===== config.mk =====
export PLATFORM = asap7
export DESIGN_NAME = commit_trace_buffer
export DESIGN_NICKNAME = d
export VERILOG_FILES = /design/src/rtl/trace_pkg.sv /design/src/rtl/trace_ram.sv /design/src/rtl/commit_trace_buffer.sv
export SDC_FILE = /design/constraint.sdc
export NUM_CORES = 1
export LEC_CHECK = 0
export ABC_AREA = 0
export CAP_MARGIN = 20
export CORE_ASPECT_RATIO = 1.4
export CORE_MARGIN = 1
export CORE_UTILIZATION = 45
export CORNER = BC
export DETAILED_ROUTE_END_ITERATION = 16
export DONT_BUFFER_PORTS = 1
export PLACE_DENSITY_LB_ADDON = 0.1
export SETUP_SLACK_MARGIN = 2.0
export SLEW_MARGIN = 5
export SYNTH_ARGS = -nofsm -noshare
export SYNTH_HDL_FRONTEND = slang
export SYNTH_SLANG_ARGS = --single-unit

===== constraint.sdc =====
# times in ps, capacitances in fF
create_clock -name CLK -period 800 [get_ports CLK]
set_input_delay 160 -clock CLK [delete_from_list [all_inputs] [get_ports CLK]]
set_output_delay 160 -clock CLK [all_outputs]
set_load 5 [all_outputs]

===== src/rtl/trace_pkg.sv =====
// ============================================================================
//  Module      : trace_pkg
//  Description : Shared types and constants for the commit trace buffer:
//                FSM state encoding, trace entry layout, ebreak opcode.
//  Revision    : 1.0 - initial release
// ============================================================================
`default_nettype none

package trace_pkg;

    // Default datapath width used for the packed entry layout below
    localparam int TRACE_XLEN = 32;

    // ebreak encoding; seeing it on the commit bus halts capture
    localparam logic [31:0] EBREAK_INS = 32'h0010_0073;

    typedef enum logic [1:0] {
        ST_IDLE      = 2'd0,
        ST_WAIT_TRIG = 2'd1,
        ST_CAPTURE   = 2'd2,
        ST_DRAIN     = 2'd3
    } trace_state_e;

    // Entry as stored in the trace RAM, most significant field first
    typedef struct packed {
        logic [TRACE_XLEN-1:0] pc;
        logic [4:0]            rd;
        logic [TRACE_XLEN-1:0] data;
    } trace_entry_t;

    localparam int TRACE_ENTRY_W = $bits(trace_entry_t);

endpackage

`default_nettype wire


===== src/rtl/trace_ram.sv =====
// ============================================================================
//  Module      : trace_ram
//  Description : DEPTH x WIDTH storage, one synchronous write port and one
//                asynchronous read port. Contents are never cleared.
//  Revision    : 1.0 - initial release
// ============================================================================
`default_nettype none

module trace_ram #(
    parameter int WIDTH = 69,
    parameter int DEPTH = 16
) (
    input  logic                     clk,
    input  logic                     wr_en,
    input  logic [$clog2(DEPTH)-1:0] wr_addr,
    input  logic [WIDTH-1:0]         wr_data,
    input  logic [$clog2(DEPTH)-1:0] rd_addr,
    output logic [WIDTH-1:0]         rd_data
);

    logic [WIDTH-1:0] mem [DEPTH];

    // Write port: one entry per cycle when enabled
    always_ff @(posedge clk) begin
        if (wr_en) begin
            mem[wr_addr] <= wr_data;
        end
    end

    // Read port is combinational so the head entry is visible immediately
    assign rd_data = mem[rd_addr];

endmodule

`default_nettype wire


===== src/rtl/commit_trace_buffer.sv =====
// ============================================================================
//  Module      : commit_trace_buffer
//  Description : Captures register-writeback commits (PC, rd, data) into a
//                trace RAM with arming, optional PC trigger, linear or
//                circular capture, ebreak halt and a valid/ready drain port.
//  Revision    : 1.0 - initial release
// ============================================================================
`default_nettype none

module commit_trace_buffer
    import trace_pkg::*;
#(
    parameter int XLEN  = 32,
    parameter int DEPTH = 16
) (
    input  logic                     CLK,
    input  logic                     RST,
    input  logic [XLEN-1:0]          PC,
    input  logic [31:0]              INS,
    input  logic                     RegWEN,
    input  logic [4:0]               WRITE_REG,
    input  logic [XLEN-1:0]          REG_DATA_W,
    input  logic                     ARM,
    input  logic                     STOP,
    input  logic                     MODE,
    input  logic                     TRIG_EN,
    input  logic [XLEN-1:0]          TRIG_PC,
    output logic                     RD_VALID,
    input  logic                     RD_READY,
    output logic [XLEN-1:0]          RD_PC,
    output logic [4:0]               RD_REG,
    output logic [XLEN-1:0]          RD_DATA,
    output logic [$clog2(DEPTH):0]   COUNT,
    output logic                     OVERFLOW,
    output logic [1:0]               STATE
);

    localparam int             PW         = $clog2(DEPTH);
    localparam int             EW         = 2 * XLEN + 5;
    localparam logic [PW:0]    FULL_COUNT = (PW + 1)'(DEPTH);

    trace_state_e  state;
    logic [PW-1:0] head;
    logic [PW-1:0] tail;
    logic [PW:0]   count;
    logic          overflow;

    logic          commit;
    logic          halt;
    logic          trig_hit;
    logic          is_full;
    logic          capture_win;
    logic          push;
    logic          pop;
    logic          wr_en;
    logic [EW-1:0] wr_entry;
    logic [EW-1:0] rd_entry;

    // Event decode: what happens on the commit bus this cycle
    always_comb begin
        commit      = RegWEN && (WRITE_REG != 5'd0);
        halt        = STOP || (INS == EBREAK_INS);
        trig_hit    = (PC == TRIG_PC);
        is_full     = (count == FULL_COUNT);
        // The trigger-matching cycle itself is already part of the capture
        capture_win = (state == ST_CAPTURE) ||
                      ((state == ST_WAIT_TRIG) && trig_hit);
        // Linear mode never writes past full; circular overwrites the oldest
        push        = capture_win && commit && !(is_full && !MODE);
        pop         = (state == ST_DRAIN) && (count != '0) && RD_READY;
        wr_en       = push && !RST;
        wr_entry    = {PC, WRITE_REG, REG_DATA_W};
    end

    trace_ram #(
        .WIDTH (EW),
        .DEPTH (DEPTH)
    ) u_trace_ram (
        .clk     (CLK),
        .wr_en   (wr_en),
        .wr_addr (tail),
        .wr_data (wr_entry),
        .rd_addr (head),
        .rd_data (rd_entry)
    );

    // Session FSM with pointer, occupancy and overflow bookkeeping
    always_ff @(posedge CLK) begin
        if (RST) begin
            state    <= ST_IDLE;
            head     <= '0;
            tail     <= '0;
            count    <= '0;
            overflow <= 1'b0;
        end else begin
            case (state)
                ST_IDLE: begin
                    if (ARM) begin
                        state    <= TRIG_EN ? ST_WAIT_TRIG : ST_CAPTURE;
                        head     <= '0;
                        tail     <= '0;
                        count    <= '0;
                        overflow <= 1'b0;
                    end
                end

                ST_WAIT_TRIG, ST_CAPTURE: begin
                    if (push) begin
                        tail <= tail + 1'b1;
                        if (is_full) begin
                            head     <= head + 1'b1;
                            overflow <= 1'b1;
                        end else begin
                            count <= count + 1'b1;
                        end
                    end
                    if (halt) begin
                        state <= ST_DRAIN;
                    end else if (!MODE && (is_full ||
                                 (push && (count == FULL_COUNT - 1'b1)))) begin
                        state <= ST_DRAIN;
                    end else if ((state == ST_WAIT_TRIG) && trig_hit) begin
                        state <= ST_CAPTURE;
                    end
                end

                ST_DRAIN: begin
                    if (count == '0) begin
                        state <= ST_IDLE;
                    end else if (pop) begin
                        head  <= head + 1'b1;
                        count <= count - 1'b1;
                    end
                end

                default: state <= ST_IDLE;
            endcase
        end
    end

    // Drain port shows the head entry whenever something is left to read
    always_comb begin
        RD_VALID                  = (state == ST_DRAIN) && (count != '0);
        {RD_PC, RD_REG, RD_DATA}  = rd_entry;
        COUNT                     = count;
        OVERFLOW                  = overflow;
        STATE                     = state;
    end

endmodule

`default_nettype wire


-- After elaboration in Yosys (flattened, before gate mapping)
Memory sizes are Yosys's and may differ from the RTL's. A register that Yosys moved wholly into a read port is not among the register bits.
Index checks and enable logic that the tools add are counted.
W data, S select, Z words.
- register bits after elaboration: 16
- RAM bits: 1104
- memory bits (read-only): 0
- word-level logic and storage cells: 81
- input port bits: 141
- memories: 1
- bits in latches: 0
- output and inout port bits: 78
- eq/ne operators: 15
- bitwise gates (word level): 0
- $mul: 0
- muxes and demuxes: 29
- magnitude comparators: 0
- add/sub/neg operators: 4
- reductions and logical operators: 27
- div/mod/pow operators: 0
- shift-type cells: 0
- memory list (memory ; depth ; bits a word ; rd ports ; clocked after Yosys merged registers in ; wr ports ; RTL line ; RTL):
    u_trace_ram.mem ; 16 ; 69 ; 1 ; 1 ; 1 ; trace_ram.sv:21 ; logic [WIDTH-1:0] mem [DEPTH];
- operators by type and width (cell ; number):
    $eq A32 B21 Y1 const B ; 1
    $eq A32 B32 Y1 ; 1
    $mux W4 ; 8
    $mux W5 ; 5
    $pmux W5 S3 ; 1
    $mux W2 ; 6
    $ne A2 B2 Y1 const B ; 6
    $pmux W4 S3 ; 1
    $logic_and A1 B1 Y1 ; 10
    $reduce_and A5 Y1 ; 2
    $reduce_bool A5 Y1 ; 2
    $add A4 B1 Y4 const B ; 2
    $pmux W4 S2 ; 1
    $pmux W2 S3 ; 1
    $reduce_and A3 Y1 ; 2
    $add A5 B1 Y5 const B ; 1
    $eq A5 B4 Y1 const B ; 1
    $eq A5 B5 Y1 const B ; 1
    $logic_not A5 Y1 ; 1
    $mux W1 ; 5
    $sub A5 B1 Y5 const B ; 1
    $eq A2 B2 Y1 const B ; 2
    $ne A4 B4 Y1 const B ; 1
    $reduce_and A4 Y1 ; 1
    8 further kinds ; 12

-- Logic depth before layout (Yosys ltp)
Gate-level depths: netlist (run 1).
- word-level depth: 11
- mapped depth: 12
- gate-level depth less buffers: 10

-- Hierarchy
Synthesis (run 1) repeated with hierarchy kept, for this count alone.
- cell total of the unflattened synthesis: 6002
- area, all modules: 748.931 um^2
- by module, submodules not included (module ; cells an instance ; instances ; area an instance (um^2)):
    trace_ram ; 5799 ; 1 ; 724.495
    commit_trace_buffer ; 203 ; 1 ; 24.436

-- Worst setup path before layout (run 1)
Ideal clock, no wire load.
- path kind: input to register
- start point: in PC[10]
- end point: mem u_trace_ram.mem[6][37]
- library setup time: 14.4 ps
- arrival time: 400.6 ps
- stages on the path: 12
- setup slack: 385.0 ps
- required time: 785.6 ps
- path buffers: 5
- cells stage by stage: BUFx2 -> XOR2x2 -> OR4x1 -> OR2x2 -> OR4x1 -> OA21x2 -> BUFx6f -> BUFx4f -> BUFx3 -> BUFx3 -> OR4x1 -> OAI21x1
- word-level cells in the longest chain between the ends: 8
- ends and longest elaborated chain (what ; RTL line ; RTL):
    start: declaration ; commit_trace_buffer.sv:18 ; input logic [XLEN-1:0] PC,
    $eq A32 B32 Y1 ; commit_trace_buffer.sv:63 ; trig_hit = (PC == TRIG_PC);
    $logic_and A1 B1 Y1 ; commit_trace_buffer.sv:67 ; ((state == ST_WAIT_TRIG) && trig_hit);
    $logic_or A1 B1 Y1 ; commit_trace_buffer.sv:66 ; capture_win = (state == ST_CAPTURE) ||
    $logic_and A1 B1 Y1 (2 in a row) ; commit_trace_buffer.sv:69 ; push = capture_win && commit && !(is_full && !MODE);
    $logic_and A1 B1 Y1 ; commit_trace_buffer.sv:71 ; wr_en = push && !RST;
    $mux W1 ; trace_ram.sv:25 ; if (wr_en) begin
    $mux W1 (implied by the code) ; trace_ram.sv:26 ; mem[wr_addr] <= wr_data;
    end: declaration ; trace_ram.sv:21 ;
No other way between the ends.

==> impl_results.md, run 1 <==
- Outcome: finished, violations left
- Failing checks: max-slew violations
- Peak supply drop: roughly 2.9 mV
- Min Tclk post-route: ~670 ps
- Die area: about 0.0021 mm^2
- Iter 0 DRT Violations: between 1.5k and 2k
- Initial core utilization: a little under half
- Main synth FF type: DFFHQNx1
- Final Cycle Share: approximately 84%
- Overall power: roughly 5.5 mW
- Finished Cell Area: between 800 and 900 um^2
- Most frequent cell after synthesis: DFFHQNx1
- Non-Filler Instances: 6,914
- Critical setup path kind: flip-flop to output pin
- Height of the die: 53.5 um
- Crit path max fanout: roughly 120
- Vias in the first global route: 55.8k
- PortBufs: 0
- First-pass GRT wire length: about 37,000 um
- Post-DP Area: slightly above 800 um^2
- Post-synth top area cell: DFFHQNx1
- Layout net count: between 6k and 7k
- Worst Tran Pin Value: between 300 and 400 ps
- Total number of vias: approximately 65k
- WP data required: approximately 640 ps
- Core Region: between 0.0015 and 0.002 mm^2
- Longest Clk Path Bufs: 3
- # DRC: 0
- Hold Slack: roughly 36 ps
- CTS tree: done
- Worst-path clk slew: between 15 and 20 ps
- DR pass1 iterations: 5
- Max Cap Violations: 0
- CP startpoint kind: flip-flop
- Ys Warns: 1
- Commonest cells post-synth: DFFHQNx1 (1,124), OA21x2 (1,119), INVx1 (1,094)
- Horiz. Die Dim: approximately 39 um
- F_max: about 1500 MHz
- CTS Buf Count: between 50 and 60
- TNS Setup: 0 ps
- Synth top area cells: DFFHQNx1 (38%), OA21x2 (13%), OR4x1 (10%)
- RSZ-0062 raised after global routing: no
- Area share of the leading cell type in the synthesized netlist: about two fifths
- Synth Area per Inst: around 0.12 um^2
- Leak: 592 nW
- Syn Std Cell Area: between 800 and 900 um^2
- Worst setup EP type: output pin
- Placed wire-length estimate: 13,200 um
- Postcts setup bufs: 0
- Share of layout cells above drive strength 1: approximately 29%
- Post-route ant nets: 0
- Final Max Slew Viols: 63
- CTS Sinks: about 1.1k
- Fin util: 44.8%
- Clock Skews: ~10 ps
- Avg Vias per Cell: just over 9
- Yosys reg bits: 1,124
- Final setup margin: 130 ps
- Pwr per Cell Area: 6490 mW/mm^2
- Fraction of registers with async set/reset: 0%
- Latest clock arrival within the worst-skew pair: a little under 80 ps
- Layout area overhead: -0.789%
- GR Overflow Total: 0
- Worst slew margin: -14.5%
- Final setup fails: 0
- Placed cells: ~6.8k
- Hold crit path type: flip-flop to flip-flop
- Gr usage total: around 14%
- Root buf cell: BUFx16f
- Ant diodes: 0
- H-tree levels: 2
- Final hold viol count: 0
- Mapped Cells: between 7k and 8k
- Hold Buf Count CTS: 0
- Number of I/O pins: 219
- Global placement routability congestion: 0.564
- Sequential share of the synthesized area: 38.5%
- Post-placement setup slack: ~220 ps
- Synth cell types: 39
- Wirelength, routed: ~26,000 um
- Synthesized Nets: just over 7k
- R2R Setup Slk: roughly 260 ps
- WL/cell: approximately 3.8 um
- Post-CTS Resized: 0
- Largest net degree at the start of global routing: 150
- Fillers: about 9.6k
- Row cnt: 190
- CP arrival: around 500 ps
[state kept, by name, summed over array words and instances (netlist names), named ones only]
signal	count
u_trace_ram.mem	1104
tail	4
STATE	2
OVERFLOW	1
COUNT	5
head	4
[routing by layer]
metal  wire, um  part of all wire, %  GRT usage [%]
M2         9840                   38           32.9
M3        13100                   50           30.7
M4         2600                   10           3.82
M5          481                  1.8           1.96
M6           15                0.058         0.0680
M7           41                 0.16          0.216
[where the power goes]
part           internal, mW  switching (mW)  total [mW]
registers              2.31          0.0701        2.38
logic                 0.565           0.649        1.21
clock network          1.10           0.788        1.89
total                  3.97            1.51        5.48
[worst paths after layout]
path | start | to | cells past startpoint
setup / recovery | flip-flop | RD_PC[12] | 6
hold / removal | u_trace_ram.mem[5][54]$_DFFE_PP_ | u_trace_ram.mem[5][54]$_DFFE_PP_ | 1
setup reg to reg | STATE[0]$_SDFFE_PP0P_ | u_trace_ram.mem[3][21]$_DFFE_PP_ | 9
hold reg to reg | u_trace_ram.mem[5][54]$_DFFE_PP_ | u_trace_ram.mem[5][54]$_DFFE_PP_ | 1
[area by class of cell]
class / count / area (um^2) / share of cell area, %
inverters: 1097 / 48.1 / 5.70
multi-input cells: 4016 / 412 / 48.8
clock buffers: 89 / 29.5 / 3.49
clock inverters: 12 / 1.17 / 0.138
well taps: 476 / 13.9 / 1.64
repair buffers: 100 / 11.7 / 1.38
flip-flops and latches: 1124 / 328 / 38.8
[kinds of logic after synthesis]
group / Yosys count / synth area share, %
compound gates: 2020 / 24.9
xor+xnor: 22 / 0.414
fa+ha+maj: 2 / 0.0480
buf+inv: 1939 / 13.2
flops: 1124 / 38.5
simple gates: 1972 / 22.9
[worst max-delay path, stage by stage (launching register included)]
cell and delay [ps]:
DFFHQNx3 68, BUFx6f 34, BUFx6f 66, OA211x2 73, OR3x1 22, AND3x1 14, AO21x1 29
[layout by cell type, fill, tap and decap left out, drive strengths merged]
master	instances
DFFHQN	1124
NOR2	96
AOI22	11
FA	2
AOI221	1
BUF	189
NOR3	7
AOI21	7
OR3	157
AOI211	1
OA222	1
AND5	14
OR4	843
AO21	302
INV	1108
AND2	8
OA31	4
XOR2	8
AO32	3
XNOR2	14
OA211	487
AO22	12
OR2	7
AO222	1
CKINVDC	1
OR5	278
NAND2	482
AO221	1
OAI21	68
AND3	67
OA21	1119
AO31	2
AND4	13
Power figures use the tool's default switching activity.
==> run 2: changes to the inputs <==
- clock period: 800 -> 570 ps (I/O delays scaled with it)
==> run 2 against run 1 <==
  * The run ends with max-slew violations, negative setup slack unresolved
  * Clock skew grew 0.31 ps
  * Sequential share of layout area shrank 0.51 points
  * Hold slack is essentially flat
  * Cell count grew 1.0%
  * Non-clock buffer count grew 67
  * Total power grew 44%
  * Worst setup slack lost 150 ps
  * Sequential power grew 40%
  * Critical path type unchanged
  * Largest cell class unchanged
==> impl_results.md, run 2 (synthesis results as in run 1) <==
- CP arrival: 473 ps (-36 ps)
- Placed cells: 6,878 (+0.95%)
- Wirelength, routed: 26,200 um (+0.39%)
- Leading cell type in the layout, fill and taps excluded: DFFHQNx1
- Final setup fails: 9 (+9)
- CP startpoint kind: flip-flop
- Horiz. Die Dim: 38.8 um (unchanged)
- Worst slew margin: -26.8% (-12 points)
- Height of the die: 53.5 um (unchanged)
- Post-DP Area: 822 um^2 (+0.96%)
- Post-route ant nets: 0 (unchanged)
- Root buf cell: BUFx16f
- WL/cell: 3.75 um (-0.64%)
- DR pass1 iterations: 4 (-1)
- Critical setup path kind: flip-flop to output pin
- Largest net degree at the start of global routing: 149 (-0.67%)
- Vias in the first global route: 56.3k (+0.93%)
- Clock Skews: 10.5 ps (+0.310 ps)
- Row cnt: 190 (unchanged)
- Slowest cell delay on critical path: 81 ps (+8 ps)
- CTS Buf Count: 57 (+3.6%)
- Overall power: 7.87 mW (+44%)
- CTS Sinks: 1,124 (unchanged)
- Share of layout cells above drive strength 1: 30.2% (+0.78 points)
- Number of I/O pins: 219 (unchanged)
- WP data required: 456 ps (-184 ps)
- Latest clock arrival within the worst-skew pair: 79 ps (about the same)
- PortBufs: 0 (unchanged)
- Cell breakdown of the critical path: BUFx6f -> BUFx6f -> OA211x2 -> OR3x1 -> AND3x1 -> AO21x1
- Core Region: 0.00188 mm^2 (unchanged)
- Layout area overhead: 0.534%
- Initial core utilization: 45.2% (unchanged)
- CP max stage cell: DFFHQNx3
- Failing checks: max-slew violations, negative setup slack
- Max Cap Violations: 0 (unchanged)
- Leak: 609 nW (+2.9%)
- Non-Filler Instances: 6,986 (+1.0%)
- H-tree levels: 2 (unchanged)
- First-pass GRT wire length: 36,800 um (+0.68%)
- Avg Vias per Cell: 9.37 (+0.16%)
- Final Max Slew Viols: 185 (+190%)
- CTS tree: done
- Placed wire-length estimate: 13,900 um (+5.4%)
- Total number of vias: 65.5k (+1.2%)
- Iter 0 DRT Violations: 1,652 (+2.7%)
- Global placement routability congestion: 0.570 (+1.0%)
- Ant diodes: 0 (unchanged)
- Most frequent cells in the layout: DFFHQNx1 (1,120), OA21x2 (1,119), INVx1 (1,090)
- Post-CTS Resized: 0 (unchanged)
- Peak supply drop: 3.82 mV (+33%)
- F_max: 1700 MHz
- Min Tclk post-route: between 500 and 600 ps
- # DRC: 0 (unchanged)
- Fin util: 45.4% (+0.60 points)
- Final Cycle Share: 103%
- Final setup margin: -17.3 ps (-148 ps)
- GR Overflow Total: 0 (unchanged)
- Layout net count: 6,606 (+1.1%)
- Pwr per Cell Area: 9190 mW/mm^2 (+42%)
- Crit path max fanout: 89 (-27%)
- Worst setup EP type: output pin
- Finished Cell Area: 856 um^2 (+1.3%)
- Number of flip-flops under the largest register name: 1,104 (unchanged)
- Die area: 0.00207 mm^2 (unchanged)
- Worst-path clk slew: 15 ps (about the same)
- Largest register by flop count: u_trace_ram.mem
- Gr usage total: 14.5% (+0.077 points)
- Outcome: finished, violations left
- RSZ-0062 raised after global routing: no
- Hold crit path type: flip-flop to flip-flop
- Longest Clk Path Bufs: 3 (unchanged)
- Crit path top cell by count: BUFx6f
- Final hold viol count: 0 (unchanged)
- Worst Tran Pin Value: 406 ps (+39.2 ps)
## run 2: through the flow
stage | setup WS [ps] | hold slack (ps) | TNS (ps)
detailed placement | 98.2 | 36.2 | 0
finish | -17.3 | 36.2 | -92.1
global route | 2.88 | 36.8 | 0
floorplan | 201 | 35.2 | 0
CTS | 48.9 | 35.3 | 0
global placement | 102 | 36.0 | 0
## run 2: worst paths after layout
kind	startpoint	to	slack (ps)	cells past startpoint
hold / removal	u_trace_ram.mem[6][58]$_DFFE_PP_	u_trace_ram.mem[6][58]$_DFFE_PP_	36	1
setup reg to reg	STATE[0]$_SDFFE_PP0P_	u_trace_ram.mem[7][17]$_DFFE_PP_	84	10
hold reg to reg	u_trace_ram.mem[6][58]$_DFFE_PP_	u_trace_ram.mem[6][58]$_DFFE_PP_	36	1
setup / recovery	flip-flop	RD_DATA[29]	-17	6
## run 2: cell type report
class	count	area, um^2
Timing Repair Buffer	167	20.1
Tap cell	476	13.9
Clock buffer	91	31.7
Clock inverter	15	1.79
Inverter	1097	48.1
Multi-Input combinational cell	4016	412
Sequential cell	1124	328
Fill cell	9633	1030
## run 2: routing by layer
layer | part of all wire (%) | wire length, um | track usage [%] | vias up
M7 | 0.14 | 36 | 0.178 | -
M6 | 0.042 | 11 | 0 | 7
M5 | 1.7 | 434 | 1.89 | 9
M4 | 11 | 2790 | 3.89 | 279
M3 | 50 | 13200 | 31.0 | 4340
M2 | 37 | 9720 | 33.0 | 37400
M1 | - | - | - | 23500
## run 2: worst max-delay path, delay by kind of cell, from the launching register on
family / cells / cell delay (ps)
AOI/OAI and AO/OA: 2 / 98
buffers and inverters: 2 / 57
DFF: 1 / 81
and+or+nand+nor: 2 / 37
## run 2: repair_timing
item / 4_1_cts / 5_1_grt
setup buffers: 0 / 0
hold buffers: 0 / 0
setup endpoints to repair: 0 / 1
## run 2: report_power, final
part | total (mW) | switching [mW] | internal (mW)
sequential | 3.34 | 0.100 | 3.24
combinational | 1.72 | 0.912 | 0.805
clock | 2.81 | 1.13 | 1.67
==> run 3: changes to the inputs <==
- SETUP_SLACK_MARGIN: 2.0 -> 10.0
==> run 3 against run 2 <==
  * Die area unchanged
  * Hold slack is essentially flat
  * The run ends with max-slew violations unresolved
  * Sequential cell count unchanged
  * Via count is 0.15% higher
==> impl_results.md, run 3 (synthesis results as in run 1) <==
- M4 WL: 2730 um (-2.0%)
- Critical path's top delay family: compound AO/OA/AOI/OAI gates
- Layout area overhead: 0.551% (about the same)
- Final hold viol count: 0 (unchanged)
- Initial core utilization: 45.2% (unchanged)
- Post-DP Area: 822 um^2 (unchanged)
- Worst setup EP type: output pin
- H-tree levels: 2 (unchanged)
- F_max: 1780 MHz (+4.5%)
- Cell breakdown of the critical path: BUFx6f -> BUFx6f -> OA211x2 -> OR3x1 -> AND3x1 -> AO21x1
- PortBufs: 0 (unchanged)
- Worst slew margin: -25.8% (+0.93 points)
- M2 wire length: 9820 um (+1.0%)
- Min Tclk post-route: 562 ps (-25.5 ps)
- Horiz. Die Dim: 38.8 um (unchanged)
- Final setup margin: 8.14 ps (+25.5 ps)
- Core Region: 0.00188 mm^2 (unchanged)
- Leading cell type in the layout, fill and taps excluded: DFFHQNx1
- Post-placement setup slack: 98.2 ps (unchanged)
- Vias in the first global route: 56.3k (unchanged)
- Slowest cell delay on critical path: 74 ps (-7 ps)
- Largest register by flop count: u_trace_ram.mem
- WL M3: 13,200 um (about the same)
- Hold Buf Count CTS: 0 (unchanged)
- Gr usage total: 14.5% (unchanged)
- Outcome: finished, violations left
- First-pass GRT wire length: 36,800 um (unchanged)
- Longest Clk Path Bufs: 3 (unchanged)
- Latest clock arrival within the worst-skew pair: 80 ps (about the same)
- Clock Skews: 11.3 ps (+0.747 ps)
- Critical setup path kind: flip-flop to output pin
- Hold crit path type: flip-flop to flip-flop
- Crit path top cell by count: BUFx6f
- Worst Tran Pin Value: 403 ps (-2.96 ps)
- Share of layout cells above drive strength 1: 30.2% (about the same)
- Crit path max fanout: 89 (unchanged)
- DR pass1 iterations: 5 (+1)
- Peak supply drop: 3.81 mV (-0.12%)
- Failing checks: max-slew violations
- Row cnt: 190 (unchanged)
- Height of the die: 53.5 um (unchanged)
- WL/cell: 3.75 um (about the same)
- CTS tree: done
- Iter 0 DRT Violations: 1,667 (+0.91%)
- Global placement routability congestion: 0.570 (unchanged)
- Number of flip-flops under the largest register name: 1,104 (unchanged)
- Total number of vias: 65.6k (+0.15%)
- TNS Setup: 0 ps (+92.1 ps)
- Worst-path clk slew: 15 ps (about the same)
- Post-route ant nets: 0 (unchanged)
- CP max stage cell: DFFHQNx3
- Final Cycle Share: 98.6% (-4.5 points)
- WP data required: 456 ps (about the same)
- Final Max Slew Viols: 80 (-57%)
- Leak: 610 nW (about the same)
- Wirelength, routed: 26,200 um (+0.10%)
- RSZ-0062 raised after global routing: no
- CTS Buf Count: 57 (unchanged)
- Post-CTS Resized: 0 (unchanged)
- Final setup fails: 0 (-9)
- Buf+Inv Stages, Crit Path: 2 (unchanged)
- CP arrival: 448 ps (-25 ps)
- Placed wire-length estimate: 13,900 um (unchanged)
- Fin util: 45.4% (about the same)
- Max Cap Violations: 0 (unchanged)
- GR Overflow Total: 0 (unchanged)
- CP startpoint kind: flip-flop
- # DRC: 0 (unchanged)
- Ant diodes: 0 (unchanged)
- Avg Vias per Cell: 9.39 (+0.14%)
- Finished Cell Area: 856 um^2 (about the same)
- Pwr per Cell Area: 9190 mW/mm^2 (about the same)
- CTS Sinks: 1,124 (unchanged)
- Largest net degree at the start of global routing: 149 (unchanged)
- Overall power: 7.86 mW (about the same)
- Die area: 0.00207 mm^2 (unchanged)
- Layout net count: 6,607 (+0.015%)
- Number of I/O pins: 219 (unchanged)
- Root buf cell: BUFx16f
- Most frequent cells in the layout: DFFHQNx1 (1,120), OA21x2 (1,119), INVx1 (1,090)
[run 3: stage by stage]
step | cells | hold slack, ps
floorplan | 7079 | 35.2
global placement | 6878 | 36.0
detailed placement | 6878 | 36.2
CTS | 6984 | 35.3
global route | 6987 | 36.8
finish | 6987 | 36.3
[run 3: final timing paths]
check	cells after the start	startpoint	slack, ps	to
min	1	u_trace_ram.mem[6][58]$_DFFE_PP_	36	u_trace_ram.mem[6][58]$_DFFE_PP_
min reg2reg	1	u_trace_ram.mem[6][58]$_DFFE_PP_	36	u_trace_ram.mem[6][58]$_DFFE_PP_
max reg2reg	10	STATE[0]$_SDFFE_PP0P_	83	u_trace_ram.mem[7][17]$_DFFE_PP_
max	6	flip-flop	8	RD_DATA[29]
[run 3: worst register-to-register path, stage by stage, from the launching register on]
cell and delay [ps]:
DFFHQNx1 63, INVx1 57, NAND2x1 15, OR5x1 33, OR4x1 35, OA21x2 44, BUFx6f 43, BUFx6f 56
BUFx6f 23, OR5x1 97, OA21x2 15
[run 3: repair_timing]
item	in CTS	in global routing
endpoints found under the hold margin	0	0
setup endpoints to repair	0	5
setup buffers	0	1
[run 3: layer usage]
layer | GRT usage [%] | part of all wire [%]
M2 | 33.0 | 37
M3 | 31.0 | 50
M4 | 3.89 | 10
M5 | 1.89 | 1.7
M6 | 0 | 0.0038
M7 | 0.178 | 0.14
[run 3: layout make-up]
cell class | instances | area [um^2]
Fill cell | 9633 | 1030
Timing Repair Buffer | 168 | 20.3
Multi-Input combinational cell | 4016 | 412
Clock buffer | 91 | 31.7
Clock inverter | 15 | 1.79
Sequential cell | 1124 | 328
Inverter | 1097 | 48.1
Tap cell | 476 | 13.9
[run 3: report_power, final]
| part | internal (mW) | total, mW | switching, mW |
|---|---|---|---|
| sequential | 3.24 | 3.34 | 0.0991 |
| combinational | 0.802 | 1.72 | 0.916 |
| clock | 1.67 | 2.81 | 1.13 |
